This run uses the ASAP7 PDK with modified .lib files. The gates' delay, capacitance and power values were changed, so the results differ from those of the original ASAP7. The other PDK files (.lef, .gds, wire RC) are unchanged.

$ cat config.mk
export PLATFORM = asap7
export DESIGN_NAME = filtered_tx
export DESIGN_NICKNAME = d
export VERILOG_FILES = /design/src/rtl/filtered_tx_pkg.sv /design/src/rtl/filtered_tx_sample_fifo.sv /design/src/rtl/filtered_tx.sv
export SDC_FILE = /design/constraint.sdc
export NUM_CORES = 1
export LEC_CHECK = 0
export ABC_AREA = 1
export BUFFER_PORTS_ARGS = -buffer_cell BUFx2_ASAP7_75t_R
export CORE_MARGIN = 1.2
export CORE_UTILIZATION = 30
export CORNER = TC
export DETAILED_ROUTE_END_ITERATION = 12
export GPL_TIMING_DRIVEN = 0
export PLACE_DENSITY = 0.43
export SKIP_LAST_GASP = 1
export SLEW_MARGIN = 10
export SYNTH_ARGS = -nofsm -noshare
export SYNTH_HDL_FRONTEND = slang
export SYNTH_SLANG_ARGS = --single-unit
export TC_NLDM_LIB_FILES = /design/modified/asap7sc7p5t_AO_RVT_TT_nldm_211120.lib /design/modified/asap7sc7p5t_INVBUF_RVT_TT_nldm_220122.lib /design/modified/asap7sc7p5t_OA_RVT_TT_nldm_211120.lib /design/modified/asap7sc7p5t_SIMPLE_RVT_TT_nldm_211120.lib /design/modified/asap7sc7p5t_SEQ_RVT_TT_nldm_220123.lib
$ cat constraint.sdc
# times in ps, capacitances in fF
create_clock -name clk -period 391 [get_ports clk]
set_clock_uncertainty 5 [all_clocks]
set_input_delay 39.1 -clock clk [delete_from_list [all_inputs] [get_ports clk]]
set_output_delay 39.1 -clock clk [all_outputs]
set_load 3 [all_outputs]
$ cat src/rtl/filtered_tx_pkg.sv
// Shared types and defaults for the filtered_tx SPI slave transmitter.
// Optional build macro used by the top level: FILTERED_TX_DROP_CNT_EN.
`timescale 1ns/1ps
package filtered_tx_pkg;

    localparam int DEFAULT_DATA_W      = 16;
    localparam int DEFAULT_FIFO_DEPTH  = 4;
    localparam int DEFAULT_SYNC_STAGES = 2;

    typedef enum logic [1:0] {
        IDLE  = 2'd0,
        SHIFT = 2'd1,
        DONE  = 2'd2
    } state_e;

    // Saturating 8-bit increment used by the dropped-sample counter.
    function automatic logic [7:0] sat_inc8(input logic [7:0] v);
        return (v == 8'hFF) ? v : (v + 8'd1);
    endfunction

endpackage

$ cat src/rtl/filtered_tx_sample_fifo.sv
// sample_fifo: power-of-two circular buffer holding filtered samples
// waiting to be shifted out. Pointers wrap naturally on their bit width.
`timescale 1ns/1ps
module sample_fifo #(
    parameter int DATA_W = 16,
    parameter int DEPTH  = 4
) (
    input  logic                     clk,
    input  logic                     reset_n,
    input  logic                     push,
    input  logic [DATA_W-1:0]        push_data,
    input  logic                     pop,
    output logic [DATA_W-1:0]        pop_data,
    output logic                     full,
    output logic                     empty,
    output logic [$clog2(DEPTH):0]   level
);

    localparam int AW = $clog2(DEPTH);
    localparam int CW = AW + 1;

    logic [DATA_W-1:0] mem_q [DEPTH];
    logic [AW-1:0]     wr_ptr_q, wr_ptr_d;
    logic [AW-1:0]     rd_ptr_q, rd_ptr_d;
    logic [CW-1:0]     count_q, count_d;
    logic              do_push_s, do_pop_s;

    assign full     = (count_q == CW'(DEPTH));
    assign empty    = (count_q == CW'(0));
    assign level    = count_q;
    assign pop_data = mem_q[rd_ptr_q];

    // Next-state for pointers and occupancy; push+pop together keeps the count.
    always_comb begin
        do_push_s = push & ~full;
        do_pop_s  = pop & ~empty;
        wr_ptr_d  = wr_ptr_q;
        rd_ptr_d  = rd_ptr_q;
        count_d   = count_q;
        if (do_push_s) begin
            wr_ptr_d = wr_ptr_q + AW'(1);
        end else begin
            wr_ptr_d = wr_ptr_q;
        end
        if (do_pop_s) begin
            rd_ptr_d = rd_ptr_q + AW'(1);
        end else begin
            rd_ptr_d = rd_ptr_q;
        end
        case ({do_push_s, do_pop_s})
            2'b10:   count_d = count_q + CW'(1);
            2'b01:   count_d = count_q - CW'(1);
            default: count_d = count_q;
        endcase
    end

    // Pointer and occupancy registers.
    always_ff @(posedge clk or negedge reset_n) begin
        if (!reset_n) begin
            wr_ptr_q <= '0;
            rd_ptr_q <= '0;
            count_q  <= '0;
        end else begin
            wr_ptr_q <= wr_ptr_d;
            rd_ptr_q <= rd_ptr_d;
            count_q  <= count_d;
        end
    end

    // Sample storage; contents are don't-care until written.
    always_ff @(posedge clk) begin
        if (do_push_s) begin
            mem_q[wr_ptr_q] <= push_data;
        end
    end

endmodule

$ cat src/rtl/filtered_tx.sv
// filtered_tx: buffers filtered samples and shifts them out MSB first as an
// SPI mode-0 slave. SCK and CS are synchronised into clk before use.
// Optional macro FILTERED_TX_DROP_CNT_EN adds the saturating drop_cnt port.
`timescale 1ns/1ps
module filtered_tx
    import filtered_tx_pkg::*;
#(
    parameter int DATA_W      = DEFAULT_DATA_W,
    parameter int FIFO_DEPTH  = DEFAULT_FIFO_DEPTH,
    parameter int SYNC_STAGES = DEFAULT_SYNC_STAGES
) (
    input  logic                          clk,
    input  logic                          reset_n,
    input  logic [DATA_W-1:0]             din,
    input  logic                          din_valid,
    output logic                          din_ready,
    input  logic                          spi_sck,
    input  logic                          spi_cs_n,
    output logic                          spi_miso,
    output logic [$clog2(FIFO_DEPTH):0]   fifo_level,
    output logic                          overflow,
    output logic                          frame_done
`ifdef FILTERED_TX_DROP_CNT_EN
    ,
    output logic [7:0]                    drop_cnt
`endif
);

    localparam int CNT_W = $clog2(DATA_W + 1);

    logic [SYNC_STAGES-1:0] sck_sync_q, sck_sync_d;
    logic [SYNC_STAGES-1:0] cs_sync_q, cs_sync_d;
    logic                   sck_prev_q, cs_prev_q;
    logic                   sck_s, cs_s;
    logic                   sck_rise_s, sck_fall_s, cs_rise_s, cs_fall_s;

    state_e                 state_q, state_d;
    logic [DATA_W-1:0]      shift_q, shift_d;
    logic [CNT_W-1:0]       cnt_q, cnt_d;
    logic                   underrun_q, underrun_d;
    logic                   miso_q, miso_d;
    logic                   frame_done_q, frame_done_d;
    logic                   overflow_q, overflow_d;

    logic                   push_s, pop_s;
    logic                   fifo_full_s, fifo_empty_s;
    logic [DATA_W-1:0]      fifo_head_s;

    sample_fifo #(
        .DATA_W (DATA_W),
        .DEPTH  (FIFO_DEPTH)
    ) u_fifo (
        .clk       (clk),
        .reset_n   (reset_n),
        .push      (push_s),
        .push_data (din),
        .pop       (pop_s),
        .pop_data  (fifo_head_s),
        .full      (fifo_full_s),
        .empty     (fifo_empty_s),
        .level     (fifo_level)
    );

    assign sck_sync_d = {sck_sync_q[SYNC_STAGES-2:0], spi_sck};
    assign cs_sync_d  = {cs_sync_q[SYNC_STAGES-2:0], spi_cs_n};
    assign sck_s      = sck_sync_q[SYNC_STAGES-1];
    assign cs_s       = cs_sync_q[SYNC_STAGES-1];
    assign sck_rise_s = sck_s & ~sck_prev_q;
    assign sck_fall_s = ~sck_s & sck_prev_q;
    assign cs_rise_s  = cs_s & ~cs_prev_q;
    assign cs_fall_s  = ~cs_s & cs_prev_q;

    // Ready depends only on registered occupancy; a full FIFO drops the sample.
    assign din_ready  = ~fifo_full_s;
    assign push_s     = din_valid & ~fifo_full_s;
    assign overflow_d = overflow_q | (din_valid & fifo_full_s);

    assign spi_miso   = miso_q;
    assign frame_done = frame_done_q;
    assign overflow   = overflow_q;

    // Synchronizer chains plus previous-value taps for edge detection.
    always_ff @(posedge clk or negedge reset_n) begin
        if (!reset_n) begin
            sck_sync_q <= '0;
            cs_sync_q  <= '0;
            sck_prev_q <= 1'b0;
            cs_prev_q  <= 1'b0;
        end else begin
            sck_sync_q <= sck_sync_d;
            cs_sync_q  <= cs_sync_d;
            sck_prev_q <= sck_s;
            cs_prev_q  <= cs_s;
        end
    end

    // Frame FSM next state: load on CS fall, shift on SCK fall, count on SCK rise.
    always_comb begin
        state_d      = state_q;
        shift_d      = shift_q;
        cnt_d        = cnt_q;
        underrun_d   = underrun_q;
        pop_s        = 1'b0;
        frame_done_d = 1'b0;
        case (state_q)
            IDLE: begin
                shift_d = '0;
                cnt_d   = '0;
                if (cs_fall_s) begin
                    state_d    = SHIFT;
                    underrun_d = fifo_empty_s;
                    shift_d    = fifo_empty_s ? '0 : fifo_head_s;
                end else begin
                    state_d    = IDLE;
                end
            end
            SHIFT: begin
                if (cs_rise_s) begin
                    // Aborted frame: the word stays in the FIFO for a retry.
                    state_d = IDLE;
                end else if (sck_fall_s) begin
                    shift_d = {shift_q[DATA_W-2:0], 1'b0};
                end else if (sck_rise_s) begin
                    cnt_d = cnt_q + CNT_W'(1);
                    if (cnt_q == CNT_W'(DATA_W - 1)) begin
                        state_d = DONE;
                    end else begin
                        state_d = SHIFT;
                    end
                end else begin
                    state_d = SHIFT;
                end
            end
            DONE: begin
                if (cs_rise_s) begin
                    pop_s        = ~underrun_q;
                    frame_done_d = 1'b1;
                    state_d      = IDLE;
                end else begin
                    state_d      = DONE;
                end
            end
            default: begin
                state_d = IDLE;
            end
        endcase
        // MISO tracks the next shift MSB, forced low while synchronised CS is high.
        if (cs_sync_d[SYNC_STAGES-1]) begin
            miso_d = 1'b0;
        end else begin
            miso_d = shift_d[DATA_W-1];
        end
    end

    // Frame FSM and output registers.
    always_ff @(posedge clk or negedge reset_n) begin
        if (!reset_n) begin
            state_q      <= IDLE;
            shift_q      <= '0;
            cnt_q        <= '0;
            underrun_q   <= 1'b0;
            miso_q       <= 1'b0;
            frame_done_q <= 1'b0;
            overflow_q   <= 1'b0;
        end else begin
            state_q      <= state_d;
            shift_q      <= shift_d;
            cnt_q        <= cnt_d;
            underrun_q   <= underrun_d;
            miso_q       <= miso_d;
            frame_done_q <= frame_done_d;
            overflow_q   <= overflow_d;
        end
    end

`ifdef FILTERED_TX_DROP_CNT_EN
    logic [7:0] drop_cnt_q, drop_cnt_d;

    assign drop_cnt_d = (din_valid & fifo_full_s) ? sat_inc8(drop_cnt_q) : drop_cnt_q;
    assign drop_cnt   = drop_cnt_q;

    // Saturating count of samples dropped on a full FIFO.
    always_ff @(posedge clk or negedge reset_n) begin
        if (!reset_n) begin
            drop_cnt_q <= 8'd0;
        end else begin
            drop_cnt_q <= drop_cnt_d;
        end
    end
`endif

endmodule

$ cat asap7_excerpts/config.mk
# From asap7/config.mk (excerpt)
# The design's config.mk overrides what is set with ?=.
export DONT_USE_CELLS          = *x1p*_ASAP7* *xp*_ASAP7*
export DONT_USE_CELLS          += SDF* ICG*
export IO_PLACER_H             ?= M4
export IO_PLACER_V             ?= M5
export MIN_ROUTING_LAYER       ?= M2
export MIN_CLK_ROUTING_LAYER   ?= M4
export MAX_ROUTING_LAYER       ?= M7
$ cat asap7_excerpts/tech.lef
# From asap7/lef/asap7_tech_1x_201209.lef (excerpt)
LAYER M1
  TYPE ROUTING ;
  DIRECTION VERTICAL ;
  PITCH 0.036 ;
  WIDTH 0.018 ;
END M1
LAYER M2
  TYPE ROUTING ;
  DIRECTION HORIZONTAL ;
  WIDTH 0.018 ;
  PITCH 0.045 0.036 ;
END M2
LAYER M3
  TYPE ROUTING ;
  DIRECTION VERTICAL ;
  PITCH 0.036 ;
  WIDTH 0.018 ;
END M3
LAYER M4
  TYPE ROUTING ;
  DIRECTION HORIZONTAL ;
  PITCH 0.048 ;
  WIDTH 0.024 ;
END M4
LAYER M5
  TYPE ROUTING ;
  DIRECTION VERTICAL ;
  PITCH 0.048 ;
  WIDTH 0.024 ;
END M5
LAYER M6
  TYPE ROUTING ;
  DIRECTION HORIZONTAL ;
  PITCH 0.064 ;
  WIDTH 0.032 ;
END M6
LAYER M7
  TYPE ROUTING ;
  DIRECTION VERTICAL ;
  PITCH 0.064 ;
  WIDTH 0.032 ;
  TYPE ROUTING ;
  DIRECTION VERTICAL ;
END M7
# From asap7/lef/asap7sc7p5t_28_R_1x_220121a.lef (excerpt)
SITE asap7sc7p5t
  CLASS CORE ;
  SIZE 0.054 BY 0.270 ;
END asap7sc7p5t
$ cat asap7_excerpts/setRC.tcl
# From asap7/setRC.tcl (excerpt)
# Resistance in kohm and capacitance in fF, per um of wire. Final timing uses extracted values instead.
set_layer_rc -layer M2 -resistance 4.62311E-02 -capacitance 1.84542E-01
set_layer_rc -layer M3 -resistance 3.63251E-02 -capacitance 1.53955E-01
set_layer_rc -layer M4 -resistance 2.03083E-02 -capacitance 1.89434E-01
set_layer_rc -layer M5 -resistance 1.93005E-02 -capacitance 1.71593E-01
set_layer_rc -layer M6 -resistance 1.18619E-02 -capacitance 1.76146E-01
set_layer_rc -layer M7 -resistance 1.25311E-02 -capacitance 1.47030E-01
set_wire_rc -signal -resistance 3.23151E-02 -capacitance 1.73323E-01
set_wire_rc -clock -resistance 5.13971E-02 -capacitance 1.44549E-01
$ cat asap7_excerpts/modified/cells.lib
/* modified .lib (not the original values) */
/* Excerpt of the modified library that the flow read. It holds, for a selection of cell families,
   the type with the most total area after synthesis of the first run. Some cells of the worst setup
   path after layout of the first run are included. Delay tables are given for some arcs of that
   path, cut to the rows and columns near its slews and loads. Where several tables fit an arc's
   edges, the slowest sets its delay; tables that set no delay on this path are left out. Further
   tables are examples, with their first few index points only. Units and nominal conditions, the
   same in each file, are given once. Other cells, attributes and tables are omitted. */
/* /design/modified/asap7sc7p5t_AO_RVT_TT_nldm_211120.lib (modified) */
library (asap7sc7p5t_AO_RVT_TT_nldm_211120) {
  delay_model : table_lookup;
  capacitive_load_unit (1,ff);
  leakage_power_unit : "1pW";
  time_unit : "1ps";
  voltage_unit : "1V";
  nom_voltage : 0.7;
  lu_table_template (delay_template_7x7_x1) {
    variable_1 : input_net_transition;
    variable_2 : total_output_net_capacitance;
  }
  cell (AO21x1_ASAP7_75t_R) {
    area : 0.08748;
    leakage_power () {
      value : 46.1065;
    }
    pin (Y) {
      direction : output;
      function : "(A1 * A2) + (B)";
      timing () {
        related_pin : "A1";
        timing_sense : positive_unate;
        timing_type : combinational;
        cell_rise (delay_template_7x7_x1) {
          index_1 ("5, 10");
          index_2 ("0.72, 1.44, 2.88");
          values ( \
            "23.055, 27.5802, 35.8028", \
            "24.587, 29.1099, 37.325" \
          );
        }
      }
    }
    pin (A1) {
      direction : input;
      capacitance : 0.556025;
      rise_capacitance : 0.556025;
      fall_capacitance : 0.547479;
    }
    pin (A2) {
      direction : input;
      capacitance : 0.57002;
      rise_capacitance : 0.57002;
      fall_capacitance : 0.56961;
    }
    pin (B) {
      direction : input;
      capacitance : 0.570737;
      rise_capacitance : 0.56451;
      fall_capacitance : 0.570737;
    }
  }
}
/* /design/modified/asap7sc7p5t_INVBUF_RVT_TT_nldm_220122.lib (modified) */
library (asap7sc7p5t_INVBUF_RVT_TT_nldm_211120) {
  lu_table_template (delay_template_7x7_x1) {
    variable_1 : input_net_transition;
    variable_2 : total_output_net_capacitance;
  }
  cell (BUFx6f_ASAP7_75t_R) {
    area : 0.1458;
    leakage_power () {
      value : 163.709;
    }
    pin (Y) {
      direction : output;
      function : "A";
      timing () {
        related_pin : "A";
        timing_sense : positive_unate;
        timing_type : combinational;
        cell_fall (delay_template_7x7_x1) {
          index_1 ("10, 20, 40");
          index_2 ("11.52, 23.04");
          values ( \
            "21.3332, 27.3826", \
            "24.522, 30.557", \
            "30.1509, 36.2353" \
          );
        }
      }
    }
    pin (A) {
      direction : input;
      capacitance : 1.62387;
      rise_capacitance : 1.62228;
      fall_capacitance : 1.62387;
    }
  }
  cell (INVx1_ASAP7_75t_R) {
    area : 0.04374;
    leakage_power () {
      value : 25.0678;
    }
    pin (Y) {
      direction : output;
      function : "!A";
      timing () {
        related_pin : "A";
        timing_sense : negative_unate;
        timing_type : combinational;
        cell_rise (delay_template_7x7_x1) {
          index_1 ("5, 10, 20");
          index_2 ("0.72, 1.44, 2.88");
          values ( \
            "7.52879, 10.727, 16.9773", \
            "9.4823, 12.6613, 18.8711", \
            "12.6366, 16.6428, 23.0694" \
          );
        }
      }
    }
    pin (A) {
      direction : input;
      capacitance : 0.694319;
      rise_capacitance : 0.694319;
      fall_capacitance : 0.694005;
    }
  }
}
/* /design/modified/asap7sc7p5t_OA_RVT_TT_nldm_211120.lib (modified) */
library (asap7sc7p5t_OA_RVT_TT_nldm_211120) {
  lu_table_template (delay_template_7x7_x1) {
    variable_1 : input_net_transition;
    variable_2 : total_output_net_capacitance;
  }
  power_lut_template (power_template_7x7_x1) {
    variable_1 : input_transition_time;
    variable_2 : total_output_net_capacitance;
  }
  cell (OA21x2_ASAP7_75t_R) {
    area : 0.10206;
    leakage_power () {
      value : 85.3546;
    }
    pin (Y) {
      direction : output;
      function : "(A1 * B) + (A2 * B)";
      timing () {
        related_pin : "B";
        timing_sense : positive_unate;
        timing_type : combinational;
        when : "(A1 * !A2)";
        cell_rise (delay_template_7x7_x1) {
          index_1 ("20, 40, 80");
          index_2 ("1.44, 2.88, 5.76");
          values ( \
            "23.9708, 27.4574, 33.5197", \
            "27.8304, 31.3594, 37.4748", \
            "33.6231, 37.2481, 43.4321" \
          );
        }
      }
      internal_power () {
        related_pin : "B";
        when : "(!A1 * A2)";
        rise_power (power_template_7x7_x1) {
          index_1 ("5, 10");
          index_2 ("1.44, 2.88, 5.76");
          values ( \
            "0.252299, 0.264491, 0.276861", \
            "0.24692, 0.258745, 0.271431" \
          );
        }
      }
    }
    pin (A1) {
      direction : input;
      capacitance : 0.560231;
      rise_capacitance : 0.552616;
      fall_capacitance : 0.560231;
    }
    pin (A2) {
      direction : input;
      capacitance : 0.59074;
      rise_capacitance : 0.589763;
      fall_capacitance : 0.59074;
    }
    pin (B) {
      direction : input;
      capacitance : 0.578381;
      rise_capacitance : 0.578381;
      fall_capacitance : 0.570762;
    }
  }
  cell (OAI21x1_ASAP7_75t_R) {
    area : 0.11664;
    pin (Y) {
      direction : output;
      function : "(!A1 * !A2) + (!B)";
      timing () {
        related_pin : "A2";
        timing_sense : negative_unate;
        timing_type : combinational;
        cell_fall (delay_template_7x7_x1) {
          index_1 ("20, 40, 80, 160");
          index_2 ("5.76, 11.52");
          values ( \
            "24.7516, 40.3403", \
            "29.3556, 44.8926", \
            "36.7433, 53.9439", \
            "47.6591, 68.5153" \
          );
        }
      }
    }
    pin (A1) {
      direction : input;
      capacitance : 1.12352;
      rise_capacitance : 1.12352;
      fall_capacitance : 1.10802;
    }
    pin (A2) {
      direction : input;
      capacitance : 0.962022;
      rise_capacitance : 0.962022;
      fall_capacitance : 0.961946;
    }
    pin (B) {
      direction : input;
      capacitance : 1.2632;
      rise_capacitance : 1.26104;
      fall_capacitance : 1.2632;
    }
  }
}
/* /design/modified/asap7sc7p5t_SIMPLE_RVT_TT_nldm_211120.lib (modified) */
library (asap7sc7p5t_SIMPLE_RVT_TT_nldm_211120) {
  lu_table_template (delay_template_7x7_x1) {
    variable_1 : input_net_transition;
    variable_2 : total_output_net_capacitance;
  }
  power_lut_template (power_template_7x7_x1) {
    variable_1 : input_transition_time;
    variable_2 : total_output_net_capacitance;
  }
  cell (AND2x2_ASAP7_75t_R) {
    area : 0.08748;
    leakage_power () {
      value : 64.408;
    }
    pin (Y) {
      direction : output;
      function : "(A * B)";
      timing () {
        related_pin : "A";
        timing_sense : positive_unate;
        timing_type : combinational;
        cell_rise (delay_template_7x7_x1) {
          index_1 ("5, 10");
          index_2 ("1.44, 2.88");
          values ( \
            "16.0897, 19.0566", \
            "17.0927, 20.0506" \
          );
        }
      }
    }
    pin (A) {
      direction : input;
      capacitance : 0.526825;
      rise_capacitance : 0.526825;
      fall_capacitance : 0.512412;
    }
    pin (B) {
      direction : input;
      capacitance : 0.573691;
      rise_capacitance : 0.573367;
      fall_capacitance : 0.573691;
    }
  }
  cell (NAND2x1_ASAP7_75t_R) {
    area : 0.08748;
    leakage_power () {
      value : 47.4425;
    }
    pin (Y) {
      direction : output;
      function : "(!A) + (!B)";
      timing () {
        related_pin : "B";
        timing_sense : negative_unate;
        timing_type : combinational;
        cell_rise (delay_template_7x7_x1) {
          index_1 ("20, 40");
          index_2 ("0.72, 1.44");
          values ( \
            "14.9054, 18.7935", \
            "19.909, 25.2138" \
          );
        }
      }
      internal_power () {
        related_pin : "B";
        rise_power (power_template_7x7_x1) {
          index_1 ("5, 10");
          index_2 ("0.72, 1.44, 2.88");
          values ( \
            "0.211346, 0.219753, 0.226562", \
            "0.203031, 0.209618, 0.217237" \
          );
        }
      }
    }
    pin (A) {
      direction : input;
      capacitance : 1.33675;
      rise_capacitance : 1.33675;
      fall_capacitance : 1.28786;
    }
    pin (B) {
      direction : input;
      capacitance : 1.33695;
      rise_capacitance : 1.33494;
      fall_capacitance : 1.33695;
    }
  }
  cell (NAND2x2_ASAP7_75t_R) {
    area : 0.1458;
    pin (Y) {
      direction : output;
      function : "(!A) + (!B)";
      timing () {
        related_pin : "A";
        timing_sense : negative_unate;
        timing_type : combinational;
        cell_rise (delay_template_7x7_x1) {
          index_1 ("40, 80");
          index_2 ("1.44, 2.88, 5.76, 11.52");
          values ( \
            "23.7332, 28.3174, 35.9364, 48.9651", \
            "32.3714, 38.8431, 49.1079, 65.3154" \
          );
        }
      }
    }
    pin (A) {
      direction : input;
      capacitance : 2.59477;
      rise_capacitance : 2.59477;
      fall_capacitance : 2.49418;
    }
    pin (B) {
      direction : input;
      capacitance : 2.75335;
      rise_capacitance : 2.75149;
      fall_capacitance : 2.75335;
    }
  }
  cell (NOR2x1_ASAP7_75t_R) {
    area : 0.08748;
    leakage_power () {
      value : 48.4171;
    }
    pin (Y) {
      direction : output;
      function : "(!A * !B)";
      timing () {
        related_pin : "A";
        timing_sense : negative_unate;
        timing_type : combinational;
        cell_rise (delay_template_7x7_x1) {
          index_1 ("5, 10");
          index_2 ("0.72, 1.44");
          values ( \
            "12.06, 15.7057", \
            "14.0138, 17.6883" \
          );
        }
      }
    }
    pin (A) {
      direction : input;
      capacitance : 1.54209;
      rise_capacitance : 1.48416;
      fall_capacitance : 1.54209;
    }
    pin (B) {
      direction : input;
      capacitance : 1.56646;
      rise_capacitance : 1.56646;
      fall_capacitance : 1.56265;
    }
  }
  cell (OR2x2_ASAP7_75t_R) {
    area : 0.08748;
    leakage_power () {
      value : 67.5837;
    }
    pin (Y) {
      direction : output;
      function : "(A) + (B)";
    }
    pin (A) {
      direction : input;
      capacitance : 0.704337;
      rise_capacitance : 0.688687;
      fall_capacitance : 0.704337;
    }
    pin (B) {
      direction : input;
      capacitance : 0.723862;
      rise_capacitance : 0.723862;
      fall_capacitance : 0.722187;
    }
  }
  cell (OR3x2_ASAP7_75t_R) {
    area : 0.10206;
    pin (Y) {
      direction : output;
      function : "(A) + (B) + (C)";
      timing () {
        related_pin : "A";
        timing_sense : positive_unate;
        timing_type : combinational;
        cell_fall (delay_template_7x7_x1) {
          index_1 ("40, 80");
          index_2 ("2.88, 5.76, 11.52, 23.04");
          values ( \
            "39.1445, 44.7003, 53.9703, 70.5854", \
            "47.6584, 53.3689, 62.827, 79.4591" \
          );
        }
      }
    }
    pin (A) {
      direction : input;
      capacitance : 0.822129;
      rise_capacitance : 0.822129;
      fall_capacitance : 0.821097;
    }
    pin (B) {
      direction : input;
      capacitance : 0.766046;
      rise_capacitance : 0.75024;
      fall_capacitance : 0.766046;
    }
    pin (C) {
      direction : input;
      capacitance : 0.806853;
      rise_capacitance : 0.790764;
      fall_capacitance : 0.806853;
    }
  }
  cell (TIEHIx1_ASAP7_75t_R) {
    area : 0.04374;
    leakage_power () {
      value : 0.666393;
    }
    pin (H) {
      direction : output;
      function : "1";
    }
  }
  cell (XOR2x2_ASAP7_75t_R) {
    area : 0.16038;
    leakage_power () {
      value : 141.184;
    }
    pin (Y) {
      direction : output;
      function : "(A * !B) + (!A * B)";
      timing () {
        related_pin : "A";
        timing_sense : positive_unate;
        timing_type : combinational;
        when : "!B";
        cell_rise (delay_template_7x7_x1) {
          index_1 ("5, 10");
          index_2 ("1.44, 2.88, 5.76");
          values ( \
            "19.0378, 22.2665, 27.8", \
            "20.0348, 23.2613, 28.7947" \
          );
        }
      }
    }
    pin (A) {
      direction : input;
      capacitance : 1.16946;
      rise_capacitance : 1.06572;
      fall_capacitance : 1.16946;
    }
    pin (B) {
      direction : input;
      capacitance : 1.23448;
      rise_capacitance : 1.23448;
      fall_capacitance : 1.22471;
    }
  }
}
/* /design/modified/asap7sc7p5t_SEQ_RVT_TT_nldm_220123.lib (modified) */
library (asap7sc7p5t_SEQ_RVT_TT_nldm_220123) {
  lu_table_template (delay_template_7x7) {
    variable_1 : input_net_transition;
    variable_2 : total_output_net_capacitance;
  }
  power_lut_template (passive_power_template_7x1) {
    variable_1 : input_transition_time;
  }
  cell (DFFASRHQNx1_ASAP7_75t_R) {
    area : 0.37908;
    pin (QN) {
      direction : output;
      function : "IQN";
      timing () {
        related_pin : "CLK";
        timing_sense : non_unate;
        timing_type : rising_edge;
        cell_fall (delay_template_7x7) {
          index_1 ("20, 40, 80");
          index_2 ("1.44, 2.88, 5.76");
          values ( \
            "87.2393, 99.7826, 118.318", \
            "95.057, 107.604, 126.145", \
            "106.398, 118.949, 137.495" \
          );
        }
      }
    }
    pin (CLK) {
      direction : input;
      capacitance : 0.536963;
      rise_capacitance : 0.536963;
      fall_capacitance : 0.534871;
    }
    pin (D) {
      direction : input;
      capacitance : 0.651548;
      rise_capacitance : 0.651548;
      fall_capacitance : 0.648156;
    }
    pin (RESETN) {
      direction : input;
      capacitance : 0.858156;
      rise_capacitance : 0.858156;
      fall_capacitance : 0.855296;
    }
    pin (SETN) {
      direction : input;
      capacitance : 1.25216;
      rise_capacitance : 1.2496;
      fall_capacitance : 1.25216;
    }
    ff (IQN,IQNN) {
      clear : "!SETN";
      clocked_on : "CLK";
      next_state : "!D";
      preset : "!RESETN";
    }
  }
  cell (DFFHQNx1_ASAP7_75t_R) {
    area : 0.2916;
    leakage_power () {
      value : 140.14;
    }
    pin (QN) {
      direction : output;
      function : "IQN";
    }
    pin (CLK) {
      direction : input;
      capacitance : 0.550694;
      rise_capacitance : 0.550382;
      fall_capacitance : 0.550694;
      internal_power () {
        when : "(!D * !QN)";
        fall_power (passive_power_template_7x1) {
          index_1 ("5, 10, 20");
          values ( \
            "0.688604, 0.684486, 0.677407" \
          );
        }
      }
    }
    pin (D) {
      direction : input;
      capacitance : 0.648234;
      rise_capacitance : 0.648234;
      fall_capacitance : 0.644619;
    }
    ff (IQN,IQNN) {
      clocked_on : "CLK";
      next_state : "!D";
    }
  }
}
The following results are with the modified .lib, not the original.
Use of the excerpt's cells after synthesis of the first run
Cells by type: DFFHQNx1 (count 64, area of all instances 18.662 um^2); DFFASRHQNx1 (count 40, area of all instances 15.163 um^2); OA21x2 (count 66, area of all instances 6.736 um^2); NAND2x1 (count 74, area of all instances 6.474 um^2); AND2x2 (count 59, area of all instances 5.161 um^2); AO21x1 (count 34, area of all instances 2.974 um^2); OAI21x1 (count 20, area of all instances 2.333 um^2); OR2x2 (count 17, area of all instances 1.487 um^2); INVx1 (count 31, area of all instances 1.356 um^2); XOR2x2 (count 8, area of all instances 1.283 um^2); BUFx6f (count 8, area of all instances 1.166 um^2); OR3x2 (count 3, area of all instances 0.306 um^2); NOR2x1 (count 3, area of all instances 0.262 um^2); NAND2x2 (count 1, area of all instances 0.146 um^2); TIEHIx1 (count 1, area of all instances 0.044 um^2); other types (13) (count 72, area of all instances 8.077 um^2); total (count 501, area of all instances 71.632 um^2).

Worst setup path after layout of the first run, arc by arc
With extracted wires. A load is pins plus wire; the timer also models wire resistance, so a delay can differ from the table's value at that load.

Path type: flip-flop to flip-flop. Clock arrival at the launching flip-flop: 64.8 ps.

Arc by arc: DFFASRHQNx1 (arc CLK->QN, edge in and out rise->fall, input wire delay 0.0 ps, input slew 31.7 ps, output load 4.11 fF, cell delay 112.1 ps); NAND2x2 (arc A->Y, edge in and out fall->rise, input wire delay 0.4 ps, input slew 66.1 ps, output load 4.64 fF, cell delay 40.7 ps); OAI21x1 (arc A2->Y, edge in and out rise->fall, input wire delay 0.2 ps, input slew 44.9 ps, output load 6.02 fF, cell delay 30.5 ps); OR3x2 (arc A->Y, edge in and out fall->fall, input wire delay 1.1 ps, input slew 47.9 ps, output load 8.58 fF, cell delay 49.9 ps); BUFx6f (arc A->Y, edge in and out fall->fall, input wire delay 1.5 ps, input slew 35.7 ps, output load 17.70 fF, cell delay 28.9 ps); NAND2x1 (arc B->Y, edge in and out fall->rise, input wire delay 8.0 ps, input slew 35.4 ps, output load 0.70 fF, cell delay 18.6 ps); OA21x2 (arc B->Y, edge in and out rise->rise, input wire delay 0.1 ps, input slew 23.4 ps, output load 0.75 fF, cell delay 22.9 ps).

Arrival time: 379.8 ps. Required time: 435.5 ps. Slack: 55.7 ps.

The following results are with the modified .lib, not the original.
==> results.toml, run 1 <==
[worst_setup_path]
worstSetupStartpointType = "register"
endpoint_kind = "register"
crit_required_ps = 436
r2r_slack_ps = 56
rr_worst_depth = 6
critPathLaunch = "u_fifo.level[0]"
rr_startpoint = "u_fifo.level[0]"
timing.rr.end = "u_fifo.mem_q[2][7]"
cp.arrival_ps = 380
criticalPathCategory = "register to register"
cp_max_fo = 10

[floorplan]
core-area_sq_um = 233
num_rows = 56
initial_core_util_pct = 30.8
ios = 28
die_w_um = 17.9
fp.dieH_um = 17.9
dieArea_sq_um = 319

[placed_design]
place_area_sq_um = 78.6
dp_hpwl_mm = 1.06
io_buffers = 27
dp_cells = 679
gp_congestion = 0.540

[detailed_routing]
dr_wl_m3_um = 773
dr_wl_m4_um = 47
wirelength_mm = 1.55
dr.max_layer_used = "M5"
detail-route-antenna-nets = 0
vias = 4679
viasPerCell = 6.31
first_pass_iters = 2
drc_errors = 0
wire_per_inst_um = 2.09
drt_iter0_markers = 41
wl_m2_um = 691

[final_layout]
nets = 645
fin_cells = 741
fillerInstances = 1187
fin_area_sq_um = 84.3
area_delta_synth_final_pct = 17.6
drive_above_1_share_pct = 43.9
num_antenna_cells = 0

[pwr]
ir_worst_vdd_mv = 2.15
combPwrFrac_pct = 18.3
p_int_mw = 0.582
clockPowerShare_pct = 27.5
p_per_area_mw_per_mm2 = 9510
p_leak_nw = 39.7
power.switching_mw = 0.220
finalPower_mw = 0.802
power_frac_seq_pct = 54.2
switching_share_pct = 27.4

[synth]
seq_area_frac_synth_pct = 47.2
synthFlopType = "DFFHQNx1"
synthCells = 501
synth_largest_area_cell = "DFFHQNx1"
synth_top_cell_area_share_pct = 26.1
yosys-top-cells-count = "NAND2x1 (74), OA21x2 (66), DFFHQNx1 (64), AND2x2 (59), DFFASRHQNx1 (40)"
async_flop_share_pct = 38.5
ys_ff_latch = 104
netlist_area_sq_um = 71.6
synthTopCellsByArea = "DFFHQNx1 (26%), DFFASRHQNx1 (21%), OA21x2 (9.4%)"
synth.avg_cell_area_sq_um = 0.143
synth_warnings = 1
synth.most_common_cell = "NAND2x1"
yosysUniqueCellTypes = 28

[global_route]
grt.total_usage_pct = 6.01
grt_pass1_wl_mm = 2.39
grt_start_max_net_pins = 24
grt_pass1_vias = 4520
grt_overflow_total = 0

[timing]
slew_violations = 0
slew_headroom_pct = 65.3
worstMarginPinSlew_ps = 111
setup_violations = 0
period_minus_slack_ps = 335
clock.fmax_mhz = 2980
fin_crit_sh_pct = 85.7
fin_tns_setup_ps = 0
hold_viol_final = 0
rsz0062_at_grt = "no"

[clock_network]
htree_num_levels = 3
cts_buffers = 9
clockRootBuffer = "BUFx4"
path_clk_slew_ps = 32
clockBufferDepth = 2
clkLatencyLatePin_ps = 66
cts_sinks = 104
cts_tree = "built"

[flow_run]
cap_viol_max_count = 0

[hold_path]
hp-class = "primary input to asynchronous set/reset pin"

[status]
status = "complete, no violations"
-- per-stage QoR --
step | utilization (%) | hold WS, ps | worst slack [ps]
2_1_floorplan | - | 4.90 | 87.1
3_5_place_dp | 33.8 | 34.9 | 60.9
4_1_cts | 36.2 | 0.146 | 53.3
6_report | 36.2 | 1.60 | 55.7
3_3_place_gp | 33.8 | 34.8 | 63.4
5_1_grt | 36.2 | 1.44 | 40.8
-- worst max-delay path, cell delays in order (launching register included) --
cell and delay, ps:
DFFASRHQNx1 112, NAND2x2 41, OAI21x1 31, OR3x2 50
BUFx6f 29, NAND2x1 19, OA21x2 23
-- per-layer routing --
layer | GRT usage, % | vias up
M7 | 0 | -
M6 | 0 | 0
M5 | 1.71 | 0
M4 | 1.07 | 34
M3 | 12.4 | 127
M2 | 14.0 | 2666
M1 | - | 1852
-- power by group through the flow --
| stage | clock, mW | combinational, mW | sequential (mW) |
|---|---|---|---|
| final | 0.221 | 0.147 | 0.434 |
| after global routing | 0.234 | 0.153 | 0.436 |
| after CTS | 0.226 | 0.148 | 0.435 |
| after detailed placement | 0 | 0.138 | 0.449 |
| after global placement | 0 | 0.137 | 0.449 |
| after floorplan | 0 | 0.122 | 0.446 |
-- layout by cell type, fill, tap and decap left out, types with 2 or more instances in the layout --
master	count
BUFx4	9
BUFx6f	8
OAI22x1	28
NAND2x1	74
AND2x4	2
INVx2	4
BUFx3	3
OAI21x1	20
DFFASRHQNx1	40
OR3x1	8
AO21x1	34
CKINVDCx5p33	2
AND2x2	59
INVx4	2
AOI21x1	2
TIEHIx1	40
OR3x2	3
OA21x2	66
DFFHQNx1	64
NOR2x1	3
AND3x1	7
BUFx2	86
OR2x2	17
XOR2x2	8
INVx1	31
-- area by class of cell --
type / instances / area [sq um] / area share [%]
plain buffers: 25 / 2.64 / 3.13
clock buffers: 11 / 1.41 / 1.68
inverters: 36 / 1.66 / 1.97
flip-flops and latches: 104 / 33.8 / 40.1
well taps: 112 / 3.27 / 3.88
multi-input cells: 335 / 33.5 / 39.7
clock inverters: 5 / 0.933 / 1.11
tie cells: 40 / 1.75 / 2.08
repair buffers: 73 / 5.32 / 6.31
-- registers in the layout (all words and copies together), names as in the netlist, 2 cells and up --
| signal | flops |
|---|---|
| u_fifo.level | 3 |
| u_fifo.rd_ptr_q | 2 |
| u_fifo.mem_q | 64 |
| state_q | 2 |
| cs_sync_q | 2 |
| sck_sync_q | 2 |
| shift_q | 16 |
| cnt_q | 5 |
| u_fifo.wr_ptr_q | 2 |
-- how the worst max path moves through the flow --
stage / to / slack, ps / cells past startpoint
after detailed placement: u_fifo.level[0] / 61 / 7
final: u_fifo.mem_q[2][7] / 56 / 6
after CTS: u_fifo.level[0] / 53 / 7
after floorplan: u_fifo.level[0] / 87 / 7
after global placement: u_fifo.level[0] / 63 / 7
after global routing: u_fifo.level[0] / 41 / 7
-- kinds of logic after synthesis --
kind of cell    Yosys count  share of synthesized area (%)
compound gates          152                           23.2
flops                   104                           47.2
simple gates            175                           21.7
other cells               1                         0.0611
buf+inv                  61                           6.00
xor+xnor                  8                           1.79
-- what timing repair did --
action,in CTS,in global routing
setup buffers,0,0
hold buffers,46,0
gates resized for setup,0,0
endpoints found under the hold margin,108,0
Power figures use the tool's default switching activity.
==> run 2, diff against run 1 <==
- SYNTH_HIERARCHICAL: default -> 1
- SYNTH_MINIMUM_KEEP_SIZE: default -> 0
The following results are with the modified .lib, not the original.
==> results.toml, run 2 <==
[synth]
synth_top_cell_area_share_pct = 24.3
synthCells = 599
synth.most_common_cell = "INVx1"
yosysUniqueCellTypes = 30
synthTopCellsByArea = "DFFHQNx1 (24%), DFFASRHQNx1 (20%), OAI21x1 (12%)"
netlist_area_sq_um = 76.8
async_flop_share_pct = 38.5
seq_area_frac_synth_pct = 44.1
synth_warnings = 33
synth.avg_cell_area_sq_um = 0.128
synthFlopType = "DFFHQNx1"
synth_largest_area_cell = "DFFHQNx1"
yosys-top-cells-count = "INVx1 (125), OAI21x1 (81), NAND2x1 (73), AO21x1 (68), DFFHQNx1 (64)"
ys_ff_latch = 104

[clock_network]
cts_sinks = 104
cts_resized = 0
path_clk_slew_ps = 31
htree_num_levels = 3
cts_tree = "built"
clkLatencyLatePin_ps = 66
cts_buffers = 9
clockRootBuffer = "BUFx4"
clockBufferDepth = 2

[placed_design]
place_ws_ps = -12.0
io_buffers = 27
place_area_sq_um = 83.8
dp_cells = 780
gp_congestion = 0.534
dp_hpwl_mm = 1.12

[floorplan]
core-area_sq_um = 249
dieArea_sq_um = 338
die_w_um = 18.4
ios = 28
initial_core_util_pct = 30.8
fp.dieH_um = 18.4
num_rows = 58

[detailed_routing]
wire_per_inst_um = 1.90
viasPerCell = 5.90
first_pass_iters = 4
detail-route-antenna-nets = 0
drc_errors = 0
wirelength_mm = 1.58
drt_iter0_markers = 64
vias = 4911

[timing]
slew_violations = 0
hold_viol_final = 0
fin_tns_setup_ps = 0
clock.fmax_mhz = 2720
layout_setup_ws_ps = 23.1
fin_crit_sh_pct = 94.1
slew_headroom_pct = 67.8
period_minus_slack_ps = 368
setup_violations = 0
rsz0062_at_grt = "no"
worstMarginPinSlew_ps = 103

[final_layout]
layout_common_cells = "INVx1 (125), OAI21x1 (81), NAND2x1 (73)"
largestRegisters = "u_fifo/mem_q: 64 flops, shift_q: 16 flops, cnt_q: 5 flops"
nets = 732
final_common_cell = "INVx1"
largest_reg_flops = 64
area_delta_synth_final_pct = 15.2
drive_above_1_share_pct = 24.4
regMostFlops = "u_fifo/mem_q"
num_antenna_cells = 0
fin_cells = 832
fin_area_sq_um = 88.4

[worst_setup_path]
cp.arrival_ps = 410
criticalPathCategory = "register to register"
endpoint_kind = "register"
cp_max_fo = 10
worstSetupStartpointType = "register"
crit_required_ps = 433

[hold_path]
hp-class = "primary input to asynchronous set/reset pin"

[global_route]
grt_pass1_wl_mm = 2.50
grt.total_usage_pct = 5.88
grt_overflow_total = 0
grt_start_max_net_pins = 23
grt_pass1_vias = 4788

[pwr]
finalPower_mw = 0.604
p_per_area_mw_per_mm2 = 6830
p_leak_nw = 41.0
ir_worst_vdd_mv = 2.40

[status]
status = "complete, no violations"

[flow_run]
cap_viol_max_count = 0
## run 2: metal layers
metal	vias to the layer above	wire [um]	track usage, %
M1	2036	-	-
M2	2713	679	13.1
M3	134	802	12.5
M4	28	68	1.77
M5	0	27	1.04
M6	0	0	0
M7	-	0	0
## run 2: where the power goes
part	switching [mW]	internal (mW)	total [mW]
combinational	0.0363	0.0306	0.0669
clock	0.133	0.0704	0.203
sequential	0.00601	0.328	0.334
## run 2: timing repair
| action | 4_1_cts | 5_1_grt |
|---|---|---|
| setup endpoints to repair | 10 | 1 |
| hold endpoints to repair | 107 | 2 |
| setup buffers | 2 | 2 |
| hold buffers | 30 | 2 |
## run 2: area by class of cell
type	count	area [sq um]
plain buffers	25	3.21
clock buffers	10	1.09
clock inverters	6	0.846
fillers	1270	161
inverters	131	5.88
multi-input cells	337	33.8
flip-flops and latches	104	33.8
well taps	116	3.38
tie cells	40	1.75
repair buffers	63	4.65
## run 2: worst paths after layout
kind                                  from             endpoint  slack [ps]  depth (start not counted)
setup reg to reg           u_fifo/level[2]  u_fifo/mem_q[3][14]          23                          9
hold reg to reg              sck_sync_q[0]        sck_sync_q[1]          61                          1
setup / recovery           u_fifo/level[2]  u_fifo/mem_q[3][14]          23                          9
max in group asynchronous          reset_n             cnt_q[0]         278                          5
min in group clk                    din[0]   u_fifo/mem_q[3][0]           5                          4
hold / removal                     reset_n          shift_q[15]           3                          4
## run 2: per-stage QoR
step / hold WS (ps) / utilization, %
6_report: 3.00 / 35.4
5_1_grt: 2.34 / 35.4
4_1_cts: 1.51 / 35.3
3_5_place_dp: 34.7 / 33.6
3_3_place_gp: 34.7 / 33.6
2_1_floorplan: 4.90 / -
## run 2: cells by family after synthesis
group                     synth area share [%]
and+or+nand+nor                           18.7
DFF                                       44.1
AOI/OAI and AO/OA                         23.8
other                                    0.114
xor gates and xnor gates                  1.46
buffers and inverters                     11.8
## run 2: critical path, cell delays in order, from the launching register on
cell and delay [ps]:
DFFASRHQNx1 125, INVx3 30, AND3x1 20, INVx1 13, AND2x2 21, OAI21x1 24
OR3x1 35, BUFx6f 23, BUFx3 31, OAI21x1 16
